This design was run with modified .lib files in place of the original ASAP7 PDK's. Gate delays, capacitances and power were changed (see the excerpt below), so these are not the results of the original ASAP7. The PDK's .lef, .gds and wire RC files are unchanged.

$ cat src/rtl/stat_display_if.sv
// stat_display_if: statistics inputs and scanned display outputs of stat_display
interface stat_display_if;
  logic        lock;
  logic [2:0]  sel;
  logic [31:0] total;
  logic [31:0] conditional;
  logic [31:0] unconditional;
  logic [31:0] conditional_success;
  logic [31:0] lu_times;
  logic [31:0] dbg;
  logic [31:0] shown;
  logic [7:0]  an;
  logic [7:0]  seg;
  modport master (
    output lock, sel, total, conditional, unconditional, conditional_success, lu_times, dbg,
    input  shown, an, seg
  );
  modport slave (
    input  lock, sel, total, conditional, unconditional, conditional_success, lu_times, dbg,
    output shown, an, seg
  );
endinterface

$ cat src/rtl/stat_display.sv
// stat_display: freezable statistics bank scanned onto an 8-digit active-low 7-seg display; ports clk, rst (async high), bus (stat_display_if.slave); STAT_DISP_BLANK_EN enables leading-zero blanking
module stat_display #(
  parameter int SCAN_DIV = 50000
) (
  input logic           clk,
  input logic           rst,
  stat_display_if.slave bus
);
  localparam logic [111:0] GLYPHS = {7'h71, 7'h79, 7'h5E, 7'h39, 7'h7C, 7'h77, 7'h6F, 7'h7F,
                                     7'h07, 7'h7D, 7'h6D, 7'h66, 7'h4F, 7'h5B, 7'h06, 7'h3F};
  logic [15:0] div_q, div_d;
  logic [2:0]  idx_q, idx_d;
  logic [31:0] bank_q [5];
  logic [31:0] shown_q, shown_d;
  logic [7:0]  an_q, an_d, seg_q, seg_d;
  logic [3:0]  nib;
  logic        wrap;
`ifdef STAT_DISP_BLANK_EN
  logic [2:0]  msn;
`endif
  always_comb begin
    wrap    = div_q == 16'(SCAN_DIV - 1);
    div_d   = wrap ? 16'd0 : div_q + 16'd1;
    idx_d   = wrap ? idx_q + 3'd1 : idx_q;
    shown_d = bus.sel == 3'd0 ? bank_q[0] :
              bus.sel == 3'd1 ? bank_q[1] :
              bus.sel == 3'd2 ? bank_q[2] :
              bus.sel == 3'd3 ? bank_q[3] :
              bus.sel == 3'd4 ? bank_q[4] :
              bus.sel == 3'd5 ? bus.dbg : 32'd0;
    nib     = shown_q[{idx_q, 2'b00} +: 4];
    seg_d   = {~(idx_q == 3'd0 && bus.lock), ~GLYPHS[7'(nib) * 7'd7 +: 7]};
`ifdef STAT_DISP_BLANK_EN
    msn = 3'd0;
    for (int i = 1; i < 8; i++)
      if (shown_q[4*i +: 4] != 4'd0) msn = 3'(i);
    an_d = idx_q > msn ? 8'hFF : ~(8'h01 << idx_q);
`else
    an_d = ~(8'h01 << idx_q);
`endif
  end
  always_ff @(posedge clk or posedge rst) begin
    if (rst) begin
      div_q   <= '0;
      idx_q   <= '0;
      shown_q <= '0;
      an_q    <= 8'hFF;
      seg_q   <= 8'hFF;
      for (int i = 0; i < 5; i++) bank_q[i] <= '0;
    end else begin
      div_q   <= div_d;
      idx_q   <= idx_d;
      shown_q <= shown_d;
      an_q    <= an_d;
      seg_q   <= seg_d;
      if (!bus.lock) begin
        bank_q[0] <= bus.total;
        bank_q[1] <= bus.conditional;
        bank_q[2] <= bus.unconditional;
        bank_q[3] <= bus.conditional_success;
        bank_q[4] <= bus.lu_times;
      end
    end
  end
  assign bus.shown = shown_q;
  assign bus.an    = an_q;
  assign bus.seg   = seg_q;
endmodule
$ cat src/flat_wrapper.sv
// flat-port wrapper written by rule: the top's interface ports become plain ports
module stat_display_flat 
#(
  parameter int SCAN_DIV = 50000
)
  (clk, rst, bus_lock, bus_sel, bus_total, bus_conditional, bus_unconditional, bus_conditional_success, bus_lu_times, bus_dbg, bus_shown, bus_an, bus_seg);
  stat_display_if bus_i ();
  input logic clk;
  input logic rst;
  input wire logic [$bits(bus_i.lock)-1:0] bus_lock;
  input wire logic [$bits(bus_i.sel)-1:0] bus_sel;
  input wire logic [$bits(bus_i.total)-1:0] bus_total;
  input wire logic [$bits(bus_i.conditional)-1:0] bus_conditional;
  input wire logic [$bits(bus_i.unconditional)-1:0] bus_unconditional;
  input wire logic [$bits(bus_i.conditional_success)-1:0] bus_conditional_success;
  input wire logic [$bits(bus_i.lu_times)-1:0] bus_lu_times;
  input wire logic [$bits(bus_i.dbg)-1:0] bus_dbg;
  output wire logic [$bits(bus_i.shown)-1:0] bus_shown;
  output wire logic [$bits(bus_i.an)-1:0] bus_an;
  output wire logic [$bits(bus_i.seg)-1:0] bus_seg;
  assign bus_i.lock = bus_lock;
  assign bus_i.sel = bus_sel;
  assign bus_i.total = bus_total;
  assign bus_i.conditional = bus_conditional;
  assign bus_i.unconditional = bus_unconditional;
  assign bus_i.conditional_success = bus_conditional_success;
  assign bus_i.lu_times = bus_lu_times;
  assign bus_i.dbg = bus_dbg;
  assign bus_shown = bus_i.shown;
  assign bus_an = bus_i.an;
  assign bus_seg = bus_i.seg;
  stat_display #(.SCAN_DIV(SCAN_DIV)) u_core (.clk(clk), .rst(rst), .bus(bus_i));
endmodule
$ cat config.mk
export PLATFORM = asap7
export DESIGN_NAME = stat_display_flat
export DESIGN_NICKNAME = d
export VERILOG_FILES = /design/src/rtl/stat_display_if.sv /design/src/rtl/stat_display.sv /design/src/flat_wrapper.sv
export SDC_FILE = /design/constraint.sdc
export NUM_CORES = 1
export LEC_CHECK = 0
export CAP_MARGIN = 15
export CORE_MARGIN = 1
export CORE_UTILIZATION = 45
export CORNER = WC
export CTS_BUF_LIST = BUFx2_ASAP7_75t_R BUFx4_ASAP7_75t_R BUFx8_ASAP7_75t_R
export CTS_CLUSTER_DIAMETER = 20
export DETAILED_ROUTE_END_ITERATION = 10
export DONT_BUFFER_PORTS = 1
export GPL_TIMING_DRIVEN = 0
export HOLD_SLACK_MARGIN = 15.0
export RECOVER_POWER = 50
export SYNTH_ARGS = -nofsm -noshare
export SYNTH_HDL_FRONTEND = slang
export SYNTH_SLANG_ARGS = --single-unit
export WC_NLDM_LIB_FILES = /design/modified/asap7sc7p5t_AO_RVT_SS_nldm_211120.lib /design/modified/asap7sc7p5t_INVBUF_RVT_SS_nldm_220122.lib /design/modified/asap7sc7p5t_OA_RVT_SS_nldm_211120.lib /design/modified/asap7sc7p5t_SIMPLE_RVT_SS_nldm_211120.lib /design/modified/asap7sc7p5t_SEQ_RVT_SS_nldm_220123.lib
$ cat constraint.sdc
# times in ps, capacitances in fF
create_clock -name clk -period 1450 [get_ports clk]
set_input_delay 145 -clock clk [delete_from_list [all_inputs] [get_ports clk]]
set_output_delay 145 -clock clk [all_outputs]
set_load 1 [all_outputs]
$ cat asap7_excerpts/config.mk
# Excerpt of asap7/config.mk
# A value set with ?= is a default, which the design's own settings replace.
export DONT_USE_CELLS          = *x1p*_ASAP7* *xp*_ASAP7*
export DONT_USE_CELLS          += SDF* ICG*
export IO_PLACER_H             ?= M4
export IO_PLACER_V             ?= M5
export MIN_ROUTING_LAYER       ?= M2
export MIN_CLK_ROUTING_LAYER   ?= M4
export MAX_ROUTING_LAYER       ?= M7
$ cat asap7_excerpts/tech.lef
# Excerpt of asap7/lef/asap7_tech_1x_201209.lef
LAYER M2
  TYPE ROUTING ;
  DIRECTION HORIZONTAL ;
  WIDTH 0.018 ;
  PITCH 0.045 0.036 ;
END M2
LAYER M3
  TYPE ROUTING ;
  DIRECTION VERTICAL ;
  PITCH 0.036 ;
  WIDTH 0.018 ;
END M3
LAYER M4
  TYPE ROUTING ;
  DIRECTION HORIZONTAL ;
  PITCH 0.048 ;
  WIDTH 0.024 ;
END M4
LAYER M5
  TYPE ROUTING ;
  DIRECTION VERTICAL ;
  PITCH 0.048 ;
  WIDTH 0.024 ;
END M5
LAYER M6
  TYPE ROUTING ;
  DIRECTION HORIZONTAL ;
  PITCH 0.064 ;
  WIDTH 0.032 ;
END M6
LAYER M7
  TYPE ROUTING ;
  DIRECTION VERTICAL ;
  PITCH 0.064 ;
  WIDTH 0.032 ;
  TYPE ROUTING ;
  DIRECTION VERTICAL ;
END M7
# Excerpt of asap7/lef/asap7sc7p5t_28_R_1x_220121a.lef
SITE asap7sc7p5t
  CLASS CORE ;
  SIZE 0.054 BY 0.270 ;
END asap7sc7p5t
$ cat asap7_excerpts/setRC.tcl
# Excerpt of asap7/setRC.tcl
# Resistance in kohm and capacitance in fF, per um of wire. Final timing uses extracted values instead.
set_layer_rc -layer M2 -resistance 4.62311E-02 -capacitance 1.84542E-01
set_layer_rc -layer M3 -resistance 3.63251E-02 -capacitance 1.53955E-01
set_layer_rc -layer M4 -resistance 2.03083E-02 -capacitance 1.89434E-01
set_layer_rc -layer M5 -resistance 1.93005E-02 -capacitance 1.71593E-01
set_layer_rc -layer M6 -resistance 1.18619E-02 -capacitance 1.76146E-01
set_layer_rc -layer M7 -resistance 1.25311E-02 -capacitance 1.47030E-01
set_wire_rc -signal -resistance 3.23151E-02 -capacitance 1.73323E-01
set_wire_rc -clock -resistance 5.13971E-02 -capacitance 1.44549E-01
$ cat asap7_excerpts/modified/cells.lib
/* modified .lib (not the original values) */
/* Excerpt of the modified library that the flow read. It holds, for a selection of cell families,
   the type with the most instances after synthesis of the first run. It also covers part of the
   worst setup path after layout of the first run. Delay tables are given for some arcs of that
   path, cut to the rows and columns near its slews and loads. Where several tables fit an arc's
   edges, the slowest sets its delay; tables that set no delay on this path are left out. Further
   tables are examples, with their first few index points only. Units and nominal conditions, the
   same in each file, are given once. Everything else is left out. */
/* /design/modified/asap7sc7p5t_AO_RVT_SS_nldm_211120.lib (modified) */
library (asap7sc7p5t_AO_RVT_SS_nldm_211120) {
  delay_model : table_lookup;
  capacitive_load_unit (1,ff);
  leakage_power_unit : "1pW";
  time_unit : "1ps";
  voltage_unit : "1V";
  nom_voltage : 0.63;
  lu_table_template (delay_template_7x7_x1) {
    variable_1 : input_net_transition;
    variable_2 : total_output_net_capacitance;
  }
  cell (AO21x1_ASAP7_75t_R) {
    area : 0.08748;
    leakage_power () {
      value : 1132.85;
    }
    pin (Y) {
      direction : output;
      function : "(A1 * A2) + (B)";
      max_capacitance : 46.08;
      timing () {
        related_pin : "A1";
        timing_sense : positive_unate;
        timing_type : combinational;
        cell_rise (delay_template_7x7_x1) {
          index_1 ("5, 10");
          index_2 ("0.72, 1.44");
          values ( \
            "39.0033, 47.303", \
            "40.9993, 49.3038" \
          );
        }
      }
    }
    pin (A1) {
      direction : input;
      capacitance : 0.699728;
    }
    pin (A2) {
      direction : input;
      capacitance : 0.718423;
    }
    pin (B) {
      direction : input;
      capacitance : 0.719632;
    }
  }
}
/* /design/modified/asap7sc7p5t_INVBUF_RVT_SS_nldm_220122.lib (modified) */
library (asap7sc7p5t_INVBUF_RVT_SS_nldm_211120) {
  lu_table_template (delay_template_7x7_x1) {
    variable_1 : input_net_transition;
    variable_2 : total_output_net_capacitance;
  }
  cell (BUFx2_ASAP7_75t_R) {
    area : 0.0729;
    leakage_power () {
      value : 1772.75;
    }
    pin (Y) {
      direction : output;
      function : "A";
      max_capacitance : 92.16;
      timing () {
        related_pin : "A";
        timing_sense : positive_unate;
        timing_type : combinational;
        cell_rise (delay_template_7x7_x1) {
          index_1 ("5, 10, 20");
          index_2 ("1.44, 2.88");
          values ( \
            "26.8478, 32.6753", \
            "28.9346, 34.7882", \
            "32.8867, 38.6874" \
          );
        }
      }
    }
    pin (A) {
      direction : input;
      capacitance : 0.54702;
    }
  }
  cell (INVx1_ASAP7_75t_R) {
    area : 0.04374;
    leakage_power () {
      value : 650.585;
    }
    pin (Y) {
      direction : output;
      function : "!A";
      max_capacitance : 46.08;
      timing () {
        related_pin : "A";
        timing_sense : negative_unate;
        timing_type : combinational;
        cell_rise (delay_template_7x7_x1) {
          index_1 ("5, 10");
          index_2 ("0.72, 1.44, 2.88");
          values ( \
            "9.93603, 14.6233, 23.8787", \
            "11.7055, 16.4251, 25.6911" \
          );
        }
      }
    }
    pin (A) {
      direction : input;
      capacitance : 0.648218;
    }
  }
}
/* /design/modified/asap7sc7p5t_OA_RVT_SS_nldm_211120.lib (modified) */
library (asap7sc7p5t_OA_RVT_SS_nldm_211120) {
  lu_table_template (delay_template_7x7_x1) {
    variable_1 : input_net_transition;
    variable_2 : total_output_net_capacitance;
  }
  power_lut_template (power_template_7x7_x1) {
    variable_1 : input_transition_time;
    variable_2 : total_output_net_capacitance;
  }
  cell (OA21x2_ASAP7_75t_R) {
    area : 0.10206;
    leakage_power () {
      value : 3743.52;
    }
    pin (Y) {
      direction : output;
      function : "(A1 * B) + (A2 * B)";
      max_capacitance : 92.16;
      timing () {
        related_pin : "A1";
        timing_sense : positive_unate;
        timing_type : combinational;
        cell_rise (delay_template_7x7_x1) {
          index_1 ("5, 10, 20");
          index_2 ("1.44, 2.88, 5.76");
          values ( \
            "48.0137, 57.2392, 73.3413", \
            "50.4482, 59.6864, 75.7937", \
            "55.9373, 65.1315, 81.2511" \
          );
        }
      }
      internal_power () {
        related_pin : "B";
        when : "(!A1 * A2)";
        rise_power (power_template_7x7_x1) {
          index_1 ("5, 10");
          index_2 ("1.44, 2.88");
          values ( \
            "0.119759, 0.12502", \
            "0.118083, 0.123159" \
          );
        }
      }
    }
    pin (A1) {
      direction : input;
      capacitance : 0.502745;
    }
    pin (A2) {
      direction : input;
      capacitance : 0.532066;
    }
    pin (B) {
      direction : input;
      capacitance : 0.520976;
    }
  }
}
/* /design/modified/asap7sc7p5t_SIMPLE_RVT_SS_nldm_211120.lib (modified) */
library (asap7sc7p5t_SIMPLE_RVT_SS_nldm_211120) {
  lu_table_template (delay_template_7x7_x1) {
    variable_1 : input_net_transition;
    variable_2 : total_output_net_capacitance;
  }
  power_lut_template (power_template_7x7_x1) {
    variable_1 : input_transition_time;
    variable_2 : total_output_net_capacitance;
  }
  cell (AND2x4_ASAP7_75t_R) {
    area : 0.1458;
    pin (Y) {
      direction : output;
      function : "(A * B)";
      max_capacitance : 184.32;
      timing () {
        related_pin : "B";
        timing_sense : positive_unate;
        timing_type : combinational;
        cell_rise (delay_template_7x7_x1) {
          index_1 ("20, 40");
          index_2 ("2.88, 5.76");
          values ( \
            "33.9272, 39.9232", \
            "40.5193, 46.5036" \
          );
        }
      }
    }
    pin (A) {
      direction : input;
      capacitance : 1.24819;
    }
    pin (B) {
      direction : input;
      capacitance : 1.19848;
    }
  }
  cell (AND3x1_ASAP7_75t_R) {
    area : 0.08748;
    leakage_power () {
      value : 1477.64;
    }
    pin (Y) {
      direction : output;
      function : "(A * B * C)";
      max_capacitance : 46.08;
    }
    pin (A) {
      direction : input;
      capacitance : 0.718755;
    }
    pin (B) {
      direction : input;
      capacitance : 0.669584;
    }
    pin (C) {
      direction : input;
      capacitance : 0.668549;
    }
  }
  cell (MAJx2_ASAP7_75t_R) {
    area : 0.13122;
    leakage_power () {
      value : 3309.5;
    }
    pin (Y) {
      direction : output;
      function : "(A * B) + (A * C) + (B * C)";
      max_capacitance : 92.16;
      timing () {
        related_pin : "A";
        timing_sense : positive_unate;
        timing_type : combinational;
        cell_rise (delay_template_7x7_x1) {
          index_1 ("5, 10");
          index_2 ("1.44, 2.88, 5.76");
          values ( \
            "36.7836, 43.6154, 55.4461", \
            "38.5531, 45.3659, 57.211" \
          );
        }
      }
    }
    pin (A) {
      direction : input;
      capacitance : 0.755997;
    }
    pin (B) {
      direction : input;
      capacitance : 1.42287;
    }
    pin (C) {
      direction : input;
      capacitance : 1.20036;
    }
  }
  cell (NAND2x1_ASAP7_75t_R) {
    area : 0.08748;
    leakage_power () {
      value : 1132.09;
    }
    pin (Y) {
      direction : output;
      function : "(!A) + (!B)";
      max_capacitance : 46.08;
      timing () {
        related_pin : "A";
        timing_sense : negative_unate;
        timing_type : combinational;
        cell_rise (delay_template_7x7_x1) {
          index_1 ("5, 10");
          index_2 ("0.72, 1.44, 2.88");
          values ( \
            "16.9077, 22.269, 32.7655", \
            "18.7649, 24.1722, 34.7123" \
          );
        }
      }
      internal_power () {
        related_pin : "B";
        rise_power (power_template_7x7_x1) {
          index_1 ("5, 10");
          index_2 ("0.72, 1.44, 2.88");
          values ( \
            "0.100642, 0.10379, 0.10608", \
            "0.0965088, 0.10045, 0.10318" \
          );
        }
      }
    }
    pin (A) {
      direction : input;
      capacitance : 0.860156;
    }
    pin (B) {
      direction : input;
      capacitance : 0.859733;
    }
  }
  cell (NOR2x1_ASAP7_75t_R) {
    area : 0.08748;
    leakage_power () {
      value : 1609.51;
    }
    pin (Y) {
      direction : output;
      function : "(!A * !B)";
      max_capacitance : 46.08;
      timing () {
        related_pin : "A";
        timing_sense : negative_unate;
        timing_type : combinational;
        cell_rise (delay_template_7x7_x1) {
          index_1 ("5, 10");
          index_2 ("0.72, 1.44");
          values ( \
            "17.152, 22.8716", \
            "19.1595, 24.9215" \
          );
        }
      }
    }
    pin (A) {
      direction : input;
      capacitance : 0.883793;
    }
    pin (B) {
      direction : input;
      capacitance : 0.898315;
    }
  }
  cell (OR3x1_ASAP7_75t_R) {
    area : 0.08748;
    leakage_power () {
      value : 1285.86;
    }
    pin (Y) {
      direction : output;
      function : "(A) + (B) + (C)";
      max_capacitance : 46.08;
    }
    pin (A) {
      direction : input;
      capacitance : 0.741392;
    }
    pin (B) {
      direction : input;
      capacitance : 0.689719;
    }
    pin (C) {
      direction : input;
      capacitance : 0.690422;
    }
  }
  cell (OR4x2_ASAP7_75t_R) {
    area : 0.11664;
    pin (Y) {
      direction : output;
      function : "(A) + (B) + (C) + (D)";
      max_capacitance : 92.16;
      timing () {
        related_pin : "A";
        timing_sense : positive_unate;
        timing_type : combinational;
        cell_fall (delay_template_7x7_x1) {
          index_1 ("80, 160");
          index_2 ("2.88, 5.76");
          values ( \
            "90.7935, 102.287", \
            "108.773, 120.66" \
          );
        }
      }
      timing () {
        related_pin : "D";
        timing_sense : positive_unate;
        timing_type : combinational;
        cell_fall (delay_template_7x7_x1) {
          index_1 ("20, 40, 80");
          index_2 ("2.88, 5.76");
          values ( \
            "82.4275, 94.0835", \
            "85.6102, 97.2722", \
            "91.5011, 103.104" \
          );
        }
      }
    }
    pin (A) {
      direction : input;
      capacitance : 0.745747;
    }
    pin (B) {
      direction : input;
      capacitance : 0.685487;
    }
    pin (C) {
      direction : input;
      capacitance : 0.682285;
    }
    pin (D) {
      direction : input;
      capacitance : 0.706435;
    }
  }
  cell (OR5x1_ASAP7_75t_R) {
    area : 0.11664;
    pin (Y) {
      direction : output;
      function : "(A) + (B) + (C) + (D) + (E)";
      max_capacitance : 46.08;
      timing () {
        related_pin : "E";
        timing_sense : positive_unate;
        timing_type : combinational;
        cell_fall (delay_template_7x7_x1) {
          index_1 ("40, 80");
          index_2 ("1.44, 2.88");
          values ( \
            "85.5518, 96.9817", \
            "90.804, 102.187" \
          );
        }
      }
    }
    pin (A) {
      direction : input;
      capacitance : 0.652128;
    }
    pin (B) {
      direction : input;
      capacitance : 0.586898;
    }
    pin (C) {
      direction : input;
      capacitance : 0.584812;
    }
    pin (D) {
      direction : input;
      capacitance : 0.58654;
    }
    pin (E) {
      direction : input;
      capacitance : 0.636755;
    }
  }
  cell (OR5x2_ASAP7_75t_R) {
    area : 0.13122;
    pin (Y) {
      direction : output;
      function : "(A) + (B) + (C) + (D) + (E)";
      max_capacitance : 92.16;
      timing () {
        related_pin : "E";
        timing_sense : positive_unate;
        timing_type : combinational;
        cell_fall (delay_template_7x7_x1) {
          index_1 ("10, 20, 40, 80");
          index_2 ("1.44, 2.88, 5.76");
          values ( \
            "89.5994, 97.9138, 110.759", \
            "91.5856, 99.8923, 112.773", \
            "94.7592, 103.076, 115.921", \
            "99.975, 108.291, 121.099" \
          );
        }
      }
    }
    pin (A) {
      direction : input;
      capacitance : 0.65121;
    }
    pin (B) {
      direction : input;
      capacitance : 0.583299;
    }
    pin (C) {
      direction : input;
      capacitance : 0.581068;
    }
    pin (D) {
      direction : input;
      capacitance : 0.584233;
    }
    pin (E) {
      direction : input;
      capacitance : 0.635203;
    }
  }
  cell (TIEHIx1_ASAP7_75t_R) {
    area : 0.04374;
    leakage_power () {
      value : 0.914101;
    }
    pin (H) {
      direction : output;
      function : "1";
    }
  }
  cell (XOR2x2_ASAP7_75t_R) {
    area : 0.16038;
    leakage_power () {
      value : 2633.22;
    }
    pin (Y) {
      direction : output;
      function : "(A * !B) + (!A * B)";
      max_capacitance : 92.16;
      timing () {
        related_pin : "B";
        timing_sense : negative_unate;
        timing_type : combinational;
        when : "A";
        cell_rise (delay_template_7x7_x1) {
          index_1 ("40, 80");
          index_2 ("1.44, 2.88, 5.76");
          values ( \
            "61.7313, 67.8769, 78.5033", \
            "71.9331, 78.0633, 88.708" \
          );
        }
      }
    }
    pin (A) {
      direction : input;
      capacitance : 0.965871;
    }
    pin (B) {
      direction : input;
      capacitance : 1.02732;
    }
  }
}
/* /design/modified/asap7sc7p5t_SEQ_RVT_SS_nldm_220123.lib (modified) */
library (asap7sc7p5t_SEQ_RVT_SS_nldm_220123) {
  lu_table_template (delay_template_7x7) {
    variable_1 : input_net_transition;
    variable_2 : total_output_net_capacitance;
  }
  power_lut_template (passive_power_template_7x1) {
    variable_1 : input_transition_time;
  }
  cell (DFFASRHQNx1_ASAP7_75t_R) {
    area : 0.37908;
    leakage_power () {
      value : 4124.52;
    }
    pin (QN) {
      direction : output;
      function : "IQN";
      max_capacitance : 46.08;
      timing () {
        related_pin : "CLK";
        timing_sense : non_unate;
        timing_type : rising_edge;
        cell_fall (delay_template_7x7) {
          index_1 ("20, 40");
          index_2 ("2.88, 5.76");
          values ( \
            "115.999, 137.777", \
            "123.328, 145.091" \
          );
        }
      }
    }
    pin (CLK) {
      direction : input;
      capacitance : 0.390584;
      internal_power () {
        when : "(!D * !RESETN * !SETN * !QN)";
        rise_power (passive_power_template_7x1) {
          index_1 ("5, 10");
          values ( \
            "0.191041, 0.189626" \
          );
        }
      }
    }
    pin (D) {
      direction : input;
      capacitance : 0.47503;
    }
    pin (RESETN) {
      direction : input;
      capacitance : 0.633622;
    }
    pin (SETN) {
      direction : input;
      capacitance : 0.923769;
    }
    ff (IQN,IQNN) {
      clear : "!SETN";
      clocked_on : "CLK";
      next_state : "!D";
      preset : "!RESETN";
    }
  }
}
(results with the modified .lib)
; Yosys cells after proc, flatten, opt, wreduce, memory -nomap -nowiden
; Cells that the tools add are included.
[op_classes]
n_addsub = 2
n_mul = 1
n_eq_ne = 6
n_shift = 3
n_mux = 7
n_bitwise = 3
reduce_logical = 3
[ops]
columns = operator, n
row1 = $mux 32, 6
row2 = $shiftx 112x8->7 const A, 1
row3 = $shiftx 32x6->4, 1
row4 = $add 16x1->16 const B, 1
row5 = $eq 16x16->1 const B, 1
row6 = $mux 16, 1
row7 = $not 8->8, 1
row8 = $shl 1x3->8 const A, 1
row9 = $mul 4x3->7 const B, 1
row10 = $not 7->7, 1
row11 = $eq 3x2->1 const B, 2
row12 = $eq 3x3->1 const B, 2
row13 = $logic_not 3->1, 2
row14 = $add 3x1->3 const B, 1
row15 = $eq 3x1->1 const B, 1
row16 = $logic_and 1x1->1, 1
row17 = $not 1->1, 1
[totals]
reg_bits = 227

; Logic depth before layout (Yosys ltp)
; Gate-level depths: netlist of the first run.
[depth]
ltp_word = 7
depth_mapped = 8
ltp_nobuf = 6

; Worst setup path after synthesis of the first run
; OpenSTA, ideal clock, no wires.
[synth_timing]
kind = reg2reg
from = register u_core.div_q[0]
to = register u_core.div_q[15]
arrival_time_ps = 572.4
t_required_ps = 1414.3
path_slack_ps = 841.9
stages_incl_launch_ff = 7
path_buffers = 0
synth_period_minus_slack_ps = 608.1
path_cell_list = DFFASRHQNx1 OR4x2 OR5x2 OR4x2 OR5x1 XOR2x2 AND2x4
[synth_between]
elab_chain_cells = 2
elab_cells_between_ends = 3
[synth_rtl]
columns = item, line
row1 = "start, declared", stat_display.sv:11  ; logic [15:0] div_q, div_d;
row2 = "start signal, assigned", stat_display.sv:51  ; div_q <= div_d;
row3 = $add 16x1->16 or $eq 16x16->1 (tied branches), "stat_display.sv:23, stat_display.sv:22"
row4 = $mux 16 *, stat_display.sv:23  ; div_d = wrap ? 16'd0 : div_q + 16'd1;
row5 = via u_core.div_d[15], stat_display.sv:11
; Mark *: on every way through the listed nets, which the timed path passes. The rest lies on a longest branch.
; A chain may end at the register's enable or synchronous reset.

; Worst setup path after layout of the first run
; Ends and elaborated chain as after synthesis.

; Use of the excerpt's cells after synthesis of the first run
[synth_cells_by_type]
columns = cell_type, n, total_area_um2
row1 = DFFASRHQNx1, 227, 86.051
row2 = NAND2x1, 180, 15.746
row3 = OA21x2, 162, 16.534
row4 = INVx1, 70, 3.062
row5 = BUFx2, 60, 4.374
row6 = OR3x1, 54, 4.724
row7 = AO21x1, 23, 2.012
row8 = NOR2x1, 22, 1.925
row9 = AND3x1, 12, 1.050
row10 = XOR2x2, 8, 1.283
row11 = OR5x2, 2, 0.262
row12 = OR4x2, 2, 0.233
row13 = OR5x1, 2, 0.233
row14 = AND2x4, 1, 0.146
row15 = MAJx2, 1, 0.131
row16 = TIEHIx1, 1, 0.044
row17 = types not in the excerpt (18), 135, 18.079
row18 = all cells, 962, 155.889

; Worst setup path after layout of the first run, arc by arc
; With extracted wires. A load is pins plus wire; the timer also models wire resistance, so a delay can differ from the table's value at that load.
[layout_launch]
kind = reg2reg
launch_clk_at_ps = 164.9
[layout_arcs]
columns = cell_type, pins, edge_in_out, input_wire_delay_ps, input_slew_ps, load_fF, arc_delay_ps, out_arrival_ps
row1 = DFFASRHQNx1, CLK to QN, rise to fall, 0.0, 25.1, 4.52, 130.1, 295.0
row2 = OR4x2, A to Y, fall to fall, 0.3, 83.7, 3.18, 92.7, 388.0
row3 = OR5x2, E to Y, fall to fall, 0.2, 38.8, 3.63, 106.2, 494.4
row4 = OR4x2, D to Y, fall to fall, 0.2, 46.9, 3.81, 90.0, 584.6
row5 = OR5x1, E to Y, fall to fall, 0.6, 43.2, 2.01, 90.3, 675.5
row6 = XOR2x2, B to Y, fall to rise, 0.4, 42.5, 1.45, 62.3, 738.2
row7 = AND2x4, B to Y, rise to rise, 0.2, 20.6, 0.51, 29.2, 767.6
[layout_path_end]
arrival_time_ps = 767.6
t_required_ps = 1581.4
path_slack_ps = 813.8

(results with the modified .lib)
==> metrics.md, run 1 <==
| Metric | Value |
|---|---|
| Multi-input gate area | 62.0 um^2 |
| Total GRT Usage | 12.1% |
| Setup-failing EPs final | 0 |
| H-tree depth | 1 |
| Ys flop type | DFFASRHQNx1 |
| Clk slew on worst S/H paths | 27 ps |
| Clk root buf | BUFx4 |
| Clk buf depth | 3 |
| Crit path launch type | flop |
| Fin area | 188 um^2 |
| DRT iter0 DRCs | 310 |
| Residual DRC | 0 |
| Die H | 20.6 um |
| Cts bufs inserted | 27 |
| Largest net degree at the start of global routing | 33 |
| Filler cell count | ~1800 |
| Util after Layout | 55.1% |
| Row cnt | 68 |
| Synth area leaders | DFFASRHQNx1 55%, OA21x2 11%, NAND2x1 10%, OAI22x1 6.0%, OR3x1 3.0% |
| Critical path class | flop to flop |
| Worst slew pin tran | about 220 ps |
| Crit end category | flop |
| Global-route wire length before repair | between 6000 and 7000 um |
| Worst VDD drop | 0.480 mV |
| Cells along the critical path | OR4x2 > OR5x2 > OR4x2 > OR5x1 > XOR2x2 > AND2x4 |
| Critical path arrival | 768 ps |
| Initial core utilization | ~46% |
| Hold path cells | 2 |
| Via/cell ratio | 7.30 |
| Post-cts sizing count | 0 |
| Outcome | finished, final reports clean |
| Hpwl dp | between 3000 and 4000 um |
| Skew final | 16.6 ps |
| Setup bufs post-CTS | 0 |
| Synth Cell Area | 156 um^2 |
| Post-synth ARST share | 100% |
| Remaining antenna violation count after routing | 0 |
| Synth unique cells | 34 |
| Fmax | 1.57 GHz |
| Post-synth top area share | 55.2% |
| Vias | 11200 |
| Final worst slack | 814 ps |
| Final GP Congestion | 0.577 |
| Core ar. | 341 um^2 |
| Placement Setup Slack | 825 ps |
| Vias in the first global route | between 10000 and 15000 |
| Inst Count DP | 1332 |
| Global route total overflow | 0 |
| Share of cells above drive strength 1 | about a third |
| Antenna diodes | 0 |
| Worst r2r path cells | 6 |
| Fraction of the cycle the final worst path needs | a little over two fifths |
| Worst path max stage delay | 130 ps |
| DR pass1 iterations | 4 |
| Clock sinks | 227 |
| Avg WL per Cell | 2.81 um |
| IO Port Bufs | 0 |
| Hold crit path type | input pin to flop |
| Fin crit period | 636 ps |
| Post-synth top cells | 227 x DFFASRHQNx1, 180 x NAND2x1, 162 x OA21x2 |
| Layout Nets | 1585 |
| WP data required | 1581 ps |
| Synthesized instance count | 962 |
| Slowest CP cell | DFFASRHQNx1 |
| Pins Over Slew Limit | 0 |
| Yosys top cell by area | DFFASRHQNx1 |
| RSZ-0062 raised after global routing | false |
| Most Frequent Cell on Critical Path | OR4x2 |
| Finished Layout Cells | between 1500 and 2000 |
| Placed cell areas | between 150 and 200 um^2 |
| Worst-Skew Late Latency | 169 ps |
| FF/Latch Area | 86.1 um^2 |
| Syn_area_per_cell | ~0.16 um^2 |
| Final hold viol count | 0 |
| Max cap viols | 0 |
| Synth Register Bits | around 230 |
| Sequential share of the synthesized area | between 50% and 60% |
| Worst slew margin | 30.0% |
| Ports | 246 |
| CTS tree | done |
| Largest fanout on the critical path | 5 |
| PD cells | 1490 nW/um^2 |
| Leak pwr | approximately 1900 nW |
| Die W | approximately 21 um |
| Synth warn | 1 |
| DIE AREA | 425 um^2 |
| Most frequent cell after synthesis | DFFASRHQNx1 |
| Area grow syn2layout | 20.6% |
| Total Wirelength | between 4000 and 5000 um |
## final timing paths
kind	start	to	slack [ps]
min in group asynchronous	rst	u_core.bank_q[140]	65
worst min register to register	u_core.div_q[0]	u_core.div_q[0]	102
worst max-delay path	u_core.div_q[0]	u_core.div_q[15]	814
max in group asynchronous	rst	u_core.bank_q[157]	1134
worst min-delay path	bus_conditional_success[29]	u_core.bank_q[61]	29
worst max register to register	u_core.div_q[0]	u_core.div_q[15]	814
## layout make-up
| type | instances | share of cell area [%] |
|---|---|---|
| sequential | 227 | 45.8 |
| timing repair buffer | 170 | 6.59 |
| clock inverter | 4 | 0.147 |
| tap | 136 | 2.11 |
| tie | 227 | 5.28 |
| inverter | 70 | 1.63 |
| clock buffer | 40 | 3.01 |
| multi-input combinational | 601 | 33.0 |
| buffer | 63 | 2.50 |
## per-layer routing
layer,wire length [um],global-route usage (%)
M6,0,0
M2,1540,27.9
M5,261,4.46
M7,0,0
M4,514,4.34
M3,2000,23.1
## cell usage in the layout (no fill, tap or decap), types with 3 or more instances in the layout
cell	netlist	layout
AND2x2	11	11
AND3x1	12	12
AND4x1	8	8
AO211x2	3	3
AO21x1	23	23
AO22x1	11	11
BUFx2	60	241
BUFx4	0	3
BUFx8	0	26
DFFASRHQNx1	227	227
INVx1	70	70
INVx3	0	3
NAND2x1	180	180
NOR2x1	22	22
OA211x2	13	13
OA21x2	162	162
OAI21x1	5	5
OAI22x1	64	64
OR3x1	54	54
TIEHIx1	1	227
XNOR2x2	6	6
XOR2x2	8	8
## timing repair
item | in CTS | in global routing
endpoints found under the hold margin | 175 | 0
endpoints found under the setup margin | 0 | 0
hold buffers | 162 | 0
## cell families (layout without fill, tap and decap cells)
family / count (synthesis) / after routing / synth area share, %
other: 1 / 227 / 0.0281
flip-flops: 227 / 227 / 55.2
buffers and inverters: 133 / 347 / 4.98
AND/OR/NAND/NOR: 301 / 301 / 17.3
XOR/XNOR: 14 / 14 / 1.44
AO/OA/AOI/OAI: 285 / 285 / 21.0
adder cells (fa/ha/maj): 1 / 1 / 0.0842
## registers in the layout, indices dropped and copies added (netlist names)
name              cells
u_core.bus.seg        8
u_core.idx_q          3
u_core.bus.an         8
u_core.div_q         16
u_core.bank_q       160
u_core.bus.shown     32
## per-stage QoR
step	hold WS, ps	power [mW]	setup TNS, ps
3_3_place_gp	99.2	0.182	-14033
2_1_floorplan	95.8	0.173	0
4_1_cts	24.7	0.282	0
6_report	28.9	0.280	0
5_1_grt	16.5	0.290	0
3_5_place_dp	101	0.182	0
## critical path: cells and delay by family, from the launching register on
family	cells	cell delay (ps)
xor+xnor	1	62
flops	1	130
simple gates	5	408
## where the power goes
part | internal [mW] | switching, mW
sequential | 0.121 | 0.0105
clock | 0.0477 | 0.0485
combinational | 0.0218 | 0.0293
No activity file was read; power rests on OpenSTA's default activity.
==> run 2, diff against run 1 <==
==> constraint.sdc (replaced) <==
# times in ps, capacitances in fF
create_clock -name clk -period 660 [get_ports clk]
set_input_delay 66 -clock clk [delete_from_list [all_inputs] [get_ports clk]]
set_output_delay 66 -clock clk [all_outputs]
set_load 1 [all_outputs]
(results with the modified .lib)
==> metrics.md, run 2 (synthesis gave the netlist of run 1 again) <==
| Metric | Value |
|---|---|
| Outcome | finished, violations left |
| Failing checks | hold timing, slew limit |
| Clk buf depth | 3 (unchanged) |
| Initial core utilization | 45.7% (unchanged) |
| Hold crit path type | input pin to flop |
| Hpwl dp | 3140 um (-2.3%) |
| Reg-to-reg critical path endpoint | u_core.div_q[15] |
| Clk slew on worst S/H paths | 26 ps (about the same) |
| DRT iter0 DRCs | 274 (-12%) |
| Max reg flops | 160 (unchanged) |
| M2 WL | 1580 um (+2.7%) |
| Leak pwr | 2310 nW (+22%) |
| Util after Layout | 64.6% (+9.5 points) |
| WP data required | 793 ps (-788 ps) |
| DR pass1 iterations | 4 (unchanged) |
| Critical path arrival | 766 ps (-2 ps) |
| Row cnt | 68 (unchanged) |
| Worst path max stage delay | 129 ps (about the same) |
| Cells along the critical path | OR4x2 > OR5x2 > OR4x2 > OR5x1 > XOR2x2 > AND2x4 |
| Worst slew margin | -100% (-130 points) |
| Antenna diodes | 0 (unchanged) |
| Core ar. | 341 um^2 (unchanged) |
| FF/Latch Area | 86.1 um^2 (unchanged) |
| Critical path class | flop to flop |
| RSZ-0062 raised after global routing | false |
| Global-route wire length before repair | 6450 um (+2.6%) |
| Buf/Inv on CP | 0 (unchanged) |
| Total GRT Usage | 12.4% (+0.27 points) |
| Crit end category | flop |
| Reg2reg start | u_core.div_q[0] |
| CTS tree | done |
| DIE AREA | 425 um^2 (unchanged) |
| Worst r2r path cells | 6 (unchanged) |
| Max cap viols | 0 (unchanged) |
| Worst VDD drop | 1.14 mV (+140%) |
| Most common cell after layout, fill and taps aside | BUFx2 |
| Largest net degree at the start of global routing | 91 (+180%) |
| Most flops, register | u_core.bank_q |
| Vias in the first global route | 11100 (+7.6%) |
| Ports | 246 (unchanged) |
| Via/cell ratio | 6.78 (-7.1%) |
| DR WL M3 | 2330 um (+17%) |
| Avg WL per Cell | 2.39 um (-15%) |
| Die H | 20.6 um (unchanged) |
| M4 WL | 572 um (+11%) |
| Fraction of the cycle the final worst path needs | 95.9% (+52 points) |
| Layout Nets | 2024 (+28%) |
| Remaining antenna violation count after routing | 0 (unchanged) |
| Design Power | 0.665 mW (+140%) |
| Global route total overflow | 0 (unchanged) |
| Die W | 20.6 um (unchanged) |
| Fin crit period | 633 ps (-3.60 ps) |
| Area grow syn2layout | 41.4% |
| Hold_sp | bus_conditional_success[12] |
| Fmax | 1.58 GHz (+0.57%) |
| Filler cell count | 1712 (-7.4%) |
| Placed cell areas | 171 um^2 (-0.81%) |
| R2R Setup Slk | 27 ps (-786 ps) |
| Most frequent cells in the layout | 678 x BUFx2, 227 x DFFASRHQNx1, 227 x TIEHIx1, 180 x NAND2x1, 162 x OA21x2 |
| Hold buffers post-CTS | 276 (+70%) |
| Largest fanout on the critical path | 5 (unchanged) |
| Share of cells above drive strength 1 | 50.7% (+16 points) |
| Fin area | 220 um^2 (+17%) |
| PD cells | 3020 nW/um^2 (+100%) |
| Setup bufs post-CTS | 0 (unchanged) |
| Hold path cells | 3 (+1) |
| Clock sinks | 227 (unchanged) |
| Final hold slack | -20.1 ps (-49.0 ps) |
| Delay-heaviest family, CP | simple AND/OR/NAND/NOR gates |
| Slowest CP cell | DFFASRHQNx1 |
| Hold path endpoint | u_core.bank_q[44] |
| Multi-input gate area | 62.0 um^2 (unchanged) |
| IO Port Bufs | 0 (unchanged) |
| Crit path launch type | flop |
| Worst slew pin tran | 641 ps (+417 ps) |
| Worst-Skew Late Latency | 171 ps (+2 ps) |
| Final TNS setup | 0 ps (unchanged) |
| Total Wirelength | 4730 um (+9.5%) |
| Final GP Congestion | 0.573 (-0.66%) |
| Cts bufs inserted | 27 (unchanged) |
| Vias | 13400 (+19%) |
| Skew final | 17.2 ps (+0.655 ps) |
| Pins Over Slew Limit | 232 (+232) |
| Clk root buf | BUFx4 |
| Final hold viol count | 64 (+64) |
| Residual DRC | 0 (unchanged) |
| H-tree depth | 1 (unchanged) |
| Most Frequent Cell on Critical Path | OR4x2 |
| Setup-failing EPs final | 0 (unchanged) |
-- run 2: changes by cell type in the layout (fill, tap and decap cells not counted), sizes merged --
cell and change:
BUF +440, INV -1
-- run 2: per-stage QoR --
step / setup WS, ps / cells
finish: 27.4 / 1977
global route: 16.1 / 1977
CTS: 27.4 / 1646
detailed placement: 35.0 / 1326
global placement: 15.7 / 1324
floorplan: 51.9 / 1188
-- run 2: worst reg2reg max path, stage delays in order, from the launching register on --
cell and delay (ps):
DFFASRHQNx1 129, OR4x2 93, OR5x2 106, OR4x2 89, OR5x1 91, XOR2x2 62, AND2x4 29
-- run 2: cell type report --
class                   instances  area share [%]
plain buffers                  63            2.13
clock buffers                  41            2.69
clock inverters                 3          0.0992
inverters                      70            1.46
multi-input cells             601            28.1
flip-flops and latches        227            39.0
well taps                     136            1.80
tie cells                     227            4.50
repair buffers                609            20.1
-- run 2: worst max-delay path by stage --
stage / startpoint / end / slack [ps] / cells after the start
after detailed placement: u_core.div_q[0] / u_core.div_q[15] / 35 / 6
after floorplan: u_core.div_q[0] / u_core.div_q[15] / 52 / 6
after global routing: u_core.idx_q[0] / u_core.bus.seg[6] / 16 / 7
after CTS: u_core.div_q[0] / u_core.div_q[15] / 27 / 6
after global placement: rst / u_core.bus.seg[7] / 16 / 1
final: u_core.div_q[0] / u_core.div_q[15] / 27 / 6
-- run 2: routing by layer --
layer | vias to the layer above | GRT usage (%) | part of all wire (%)
M5 | 0 | 4.83 | 5.1
M6 | 0 | 0 | 0
M4 | 189 | 4.74 | 12
M7 | - | 0 | 0
M2 | 7405 | 27.5 | 33
M1 | 4750 | - | -
M3 | 1061 | 24.0 | 49
-- run 2: power by group --
group	total, mW	switching (mW)	internal, mW
combinational	0.158	0.0786	0.0774
clock	0.218	0.107	0.110
sequential	0.290	0.0234	0.266
==> run 3, diff against run 2 <==
--- a/config.mk
+++ b/config.mk
@@ -6,10 +6,10 @@
 export NUM_CORES = 1
 export LEC_CHECK = 0
 export CAP_MARGIN = 15
-export CORE_MARGIN = 1
+export CORE_MARGIN = 0.5
 export CORE_UTILIZATION = 45
 export CORNER = WC
-export CTS_BUF_LIST = BUFx2_ASAP7_75t_R BUFx4_ASAP7_75t_R BUFx8_ASAP7_75t_R
+export CTS_BUF_LIST = BUFx8_ASAP7_75t_R
 export CTS_CLUSTER_DIAMETER = 20
 export DETAILED_ROUTE_END_ITERATION = 10
 export DONT_BUFFER_PORTS = 1
==> constraint.sdc (replaced) <==
# times in ps, capacitances in fF
create_clock -name clk -period 610 [get_ports clk]
set_input_delay 61 -clock clk [delete_from_list [all_inputs] [get_ports clk]]
set_output_delay 61 -clock clk [all_outputs]
set_load 1 [all_outputs]
(results with the modified .lib)
==> metrics.md, run 3 (synthesis gave the netlist of run 1 again) <==
| Metric | Value |
|---|---|
| Die H | 19.6 um (-4.9%) |
| Via/cell ratio | 6.86 (+1.2%) |
| Worst path max stage delay | 110 ps (-19 ps) |
| CTS tree | done |
| Worst VDD drop | 1.32 mV (+16%) |
| Antenna diodes | 0 (unchanged) |
| DR WL M3 | 2250 um (-3.6%) |
| Avg WL per Cell | 2.36 um (-1.2%) |
| Total Wirelength | 4490 um (-5.1%) |
| Vias in the first global route | 11000 (-0.86%) |
| Max cap viols | 0 (unchanged) |
| Row cnt | 68 (unchanged) |
| Hold path endpoint | u_core.bus.shown[8] |
| Core ar. | 340 um^2 (-0.29%) |
| Outcome | finished, violations left |
| Worst r2r path cells | 6 (unchanged) |
| Failing checks | slew limit |
| Hpwl dp | 3020 um (-4.0%) |
| Cts bufs inserted | 26 (-3.7%) |
| Clk buf depth | 3 (unchanged) |
| Final GP Congestion | 0.579 (+1.0%) |
| Hold path cells | 3 (unchanged) |
| Layout Nets | 1942 (-4.1%) |
| Reg2reg start | u_core.div_q[3] |
| Worst-Skew Late Latency | 135 ps (-36 ps) |
| Clk slew on worst S/H paths | 25 ps (-2 ps) |
| Cells along the critical path | OR4x2 > OR5x2 > OR4x2 > OR5x1 > XOR2x2 > AND2x4 |
| Most common cell after layout, fill and taps aside | BUFx2 |
| Largest fanout on the critical path | 4 (-1) |
| M4 WL | 537 um (-6.1%) |
| Fmax | 1.66 GHz (+5.1%) |
| Share of cells above drive strength 1 | 47.8% (-2.9 points) |
| Vias | 13000 (-2.8%) |
| Crit end category | flop |
| Largest net degree at the start of global routing | 95 (+4.4%) |
| Residual DRC | 0 (unchanged) |
| Fin area | 215 um^2 (-2.5%) |
| Most Frequent Cell on Critical Path | OR4x2 |
| H-tree depth | 1 (unchanged) |
| Worst slew margin | -109% (-8.9 points) |
| Most frequent cells in the layout | 587 x BUFx2, 227 x DFFASRHQNx1, 227 x TIEHIx1, 179 x NAND2x1, 162 x OA21x2 |
| Placed cell areas | 171 um^2 (unchanged) |
| Fraction of the cycle the final worst path needs | 98.7% (+2.9 points) |
| Initial core utilization | 45.8% (+0.13 points) |
| DR pass1 iterations | 4 (unchanged) |
| Fin crit period | 602 ps (-30.4 ps) |
| Critical path class | flop to flop |
| IO Port Bufs | 0 (unchanged) |
| Clk root buf | BUFx8 |
| Global route total overflow | 0 (unchanged) |
| Most flops, register | u_core.bank_q |
| R2R Setup Slk | 8 ps (-20 ps) |
| Setup-failing EPs final | 0 (unchanged) |
| WP data required | 716 ps (-77 ps) |
| Reg-to-reg critical path endpoint | u_core.div_q[15] |
| Worst slew pin tran | 670 ps (+28.6 ps) |
| Max reg flops | 160 (unchanged) |
| DRT iter0 DRCs | 219 (-20%) |
| Final hold viol count | 0 (-100%) |
| Pins Over Slew Limit | 230 (-0.86%) |
| Crit path launch type | flop |
| Slowest CP cell | DFFASRHQNx1 |
| Leak pwr | 2220 nW (-3.7%) |
| Remaining antenna violation count after routing | 0 (unchanged) |
| RSZ-0062 raised after global routing | false |
| Area grow syn2layout | 37.9% |
| M2 WL | 1560 um (-1.8%) |
| Hold crit path type | input pin to flop |
| Skew final | 9.38 ps (-7.83 ps) |
| Global-route wire length before repair | 6190 um (-4.0%) |
| Clock sinks | 227 (unchanged) |
| PD cells | 3320 nW/um^2 (+10%) |
| Hold_sp | bus_dbg[8] |
| Total GRT Usage | 13.2% (+0.84 points) |
| Critical path arrival | 709 ps (-57 ps) |
| Final hold slack | 20.7 ps (+40.8 ps) |
| DIE AREA | 385 um^2 (-9.5%) |
| Die W | 19.6 um (-4.9%) |
| Ports | 246 (unchanged) |
-- run 3: repair_timing --
item,in CTS,in global routing
setup buffers,2,4
gates cloned,0,1
endpoints found under the hold margin,419,192
pin swaps,2,1
setup endpoints to repair,4,5
hold buffers,276,243
-- run 3: power breakdown --
group / total (mW) / internal [mW] / switching, mW
Sequential: 0.314 / 0.288 / 0.0254
Clock: 0.240 / 0.122 / 0.118
Combinational: 0.160 / 0.0770 / 0.0813
Total: 0.714 / 0.487 / 0.225
-- run 3: how the worst max path moves through the flow --
stage | startpoint | slack [ps] | depth (start not counted) | to
floorplan | u_core.div_q[0] | 2 | 6 | u_core.div_q[15]
global placement | rst | -30 | 1 | u_core.bus.seg[7]
detailed placement | u_core.div_q[0] | -14 | 6 | u_core.div_q[15]
CTS | u_core.div_q[2] | 0.5 | 6 | u_core.div_q[15]
global route | u_core.div_q[3] | 0.7 | 6 | u_core.div_q[15]
finish | u_core.div_q[3] | 8 | 6 | u_core.div_q[15]
-- run 3: layout make-up --
cell class,count,area (um^2)
tie cells,227,9.93
plain buffers,63,4.75
well taps,136,3.97
fillers,1758,125
multi-input cells,602,62.2
clock inverters,14,0.612
flip-flops and latches,227,86.1
inverters,70,3.21
repair buffers,527,38.4
clock buffers,33,5.77
-- run 3: routing by layer --
metal,vias to the layer above,share of wire [%],track usage [%]
M3,1060,50,25.6
M7,-,0,0
M2,7188,35,30.7
M4,185,12,4.36
M1,4591,-,-
M5,2,3.2,4.72
M6,0,0.045,0
-- run 3: stage by stage --
stage	std cells	total power, mW	TNS [ps]	setup WS [ps]	utilization, %
finish	1899	0.714	0	7.81	63.2
global route	1899	0.735	0	0.691	63.2
CTS	1651	0.691	0	0.544	58.1
detailed placement	1326	0.427	-23.9	-14.3	50.2
global placement	1324	0.426	-374	-30.4	49.9
floorplan	1188	0.406	0	1.91	-
-- run 3: critical path, delay by kind of cell (launching register included) --
| family | cells | cell delay (ps) |
|---|---|---|
| XOR/XNOR | 1 | 62 |
| flip-flops | 1 | 110 |
| AND/OR/NAND/NOR | 5 | 402 |
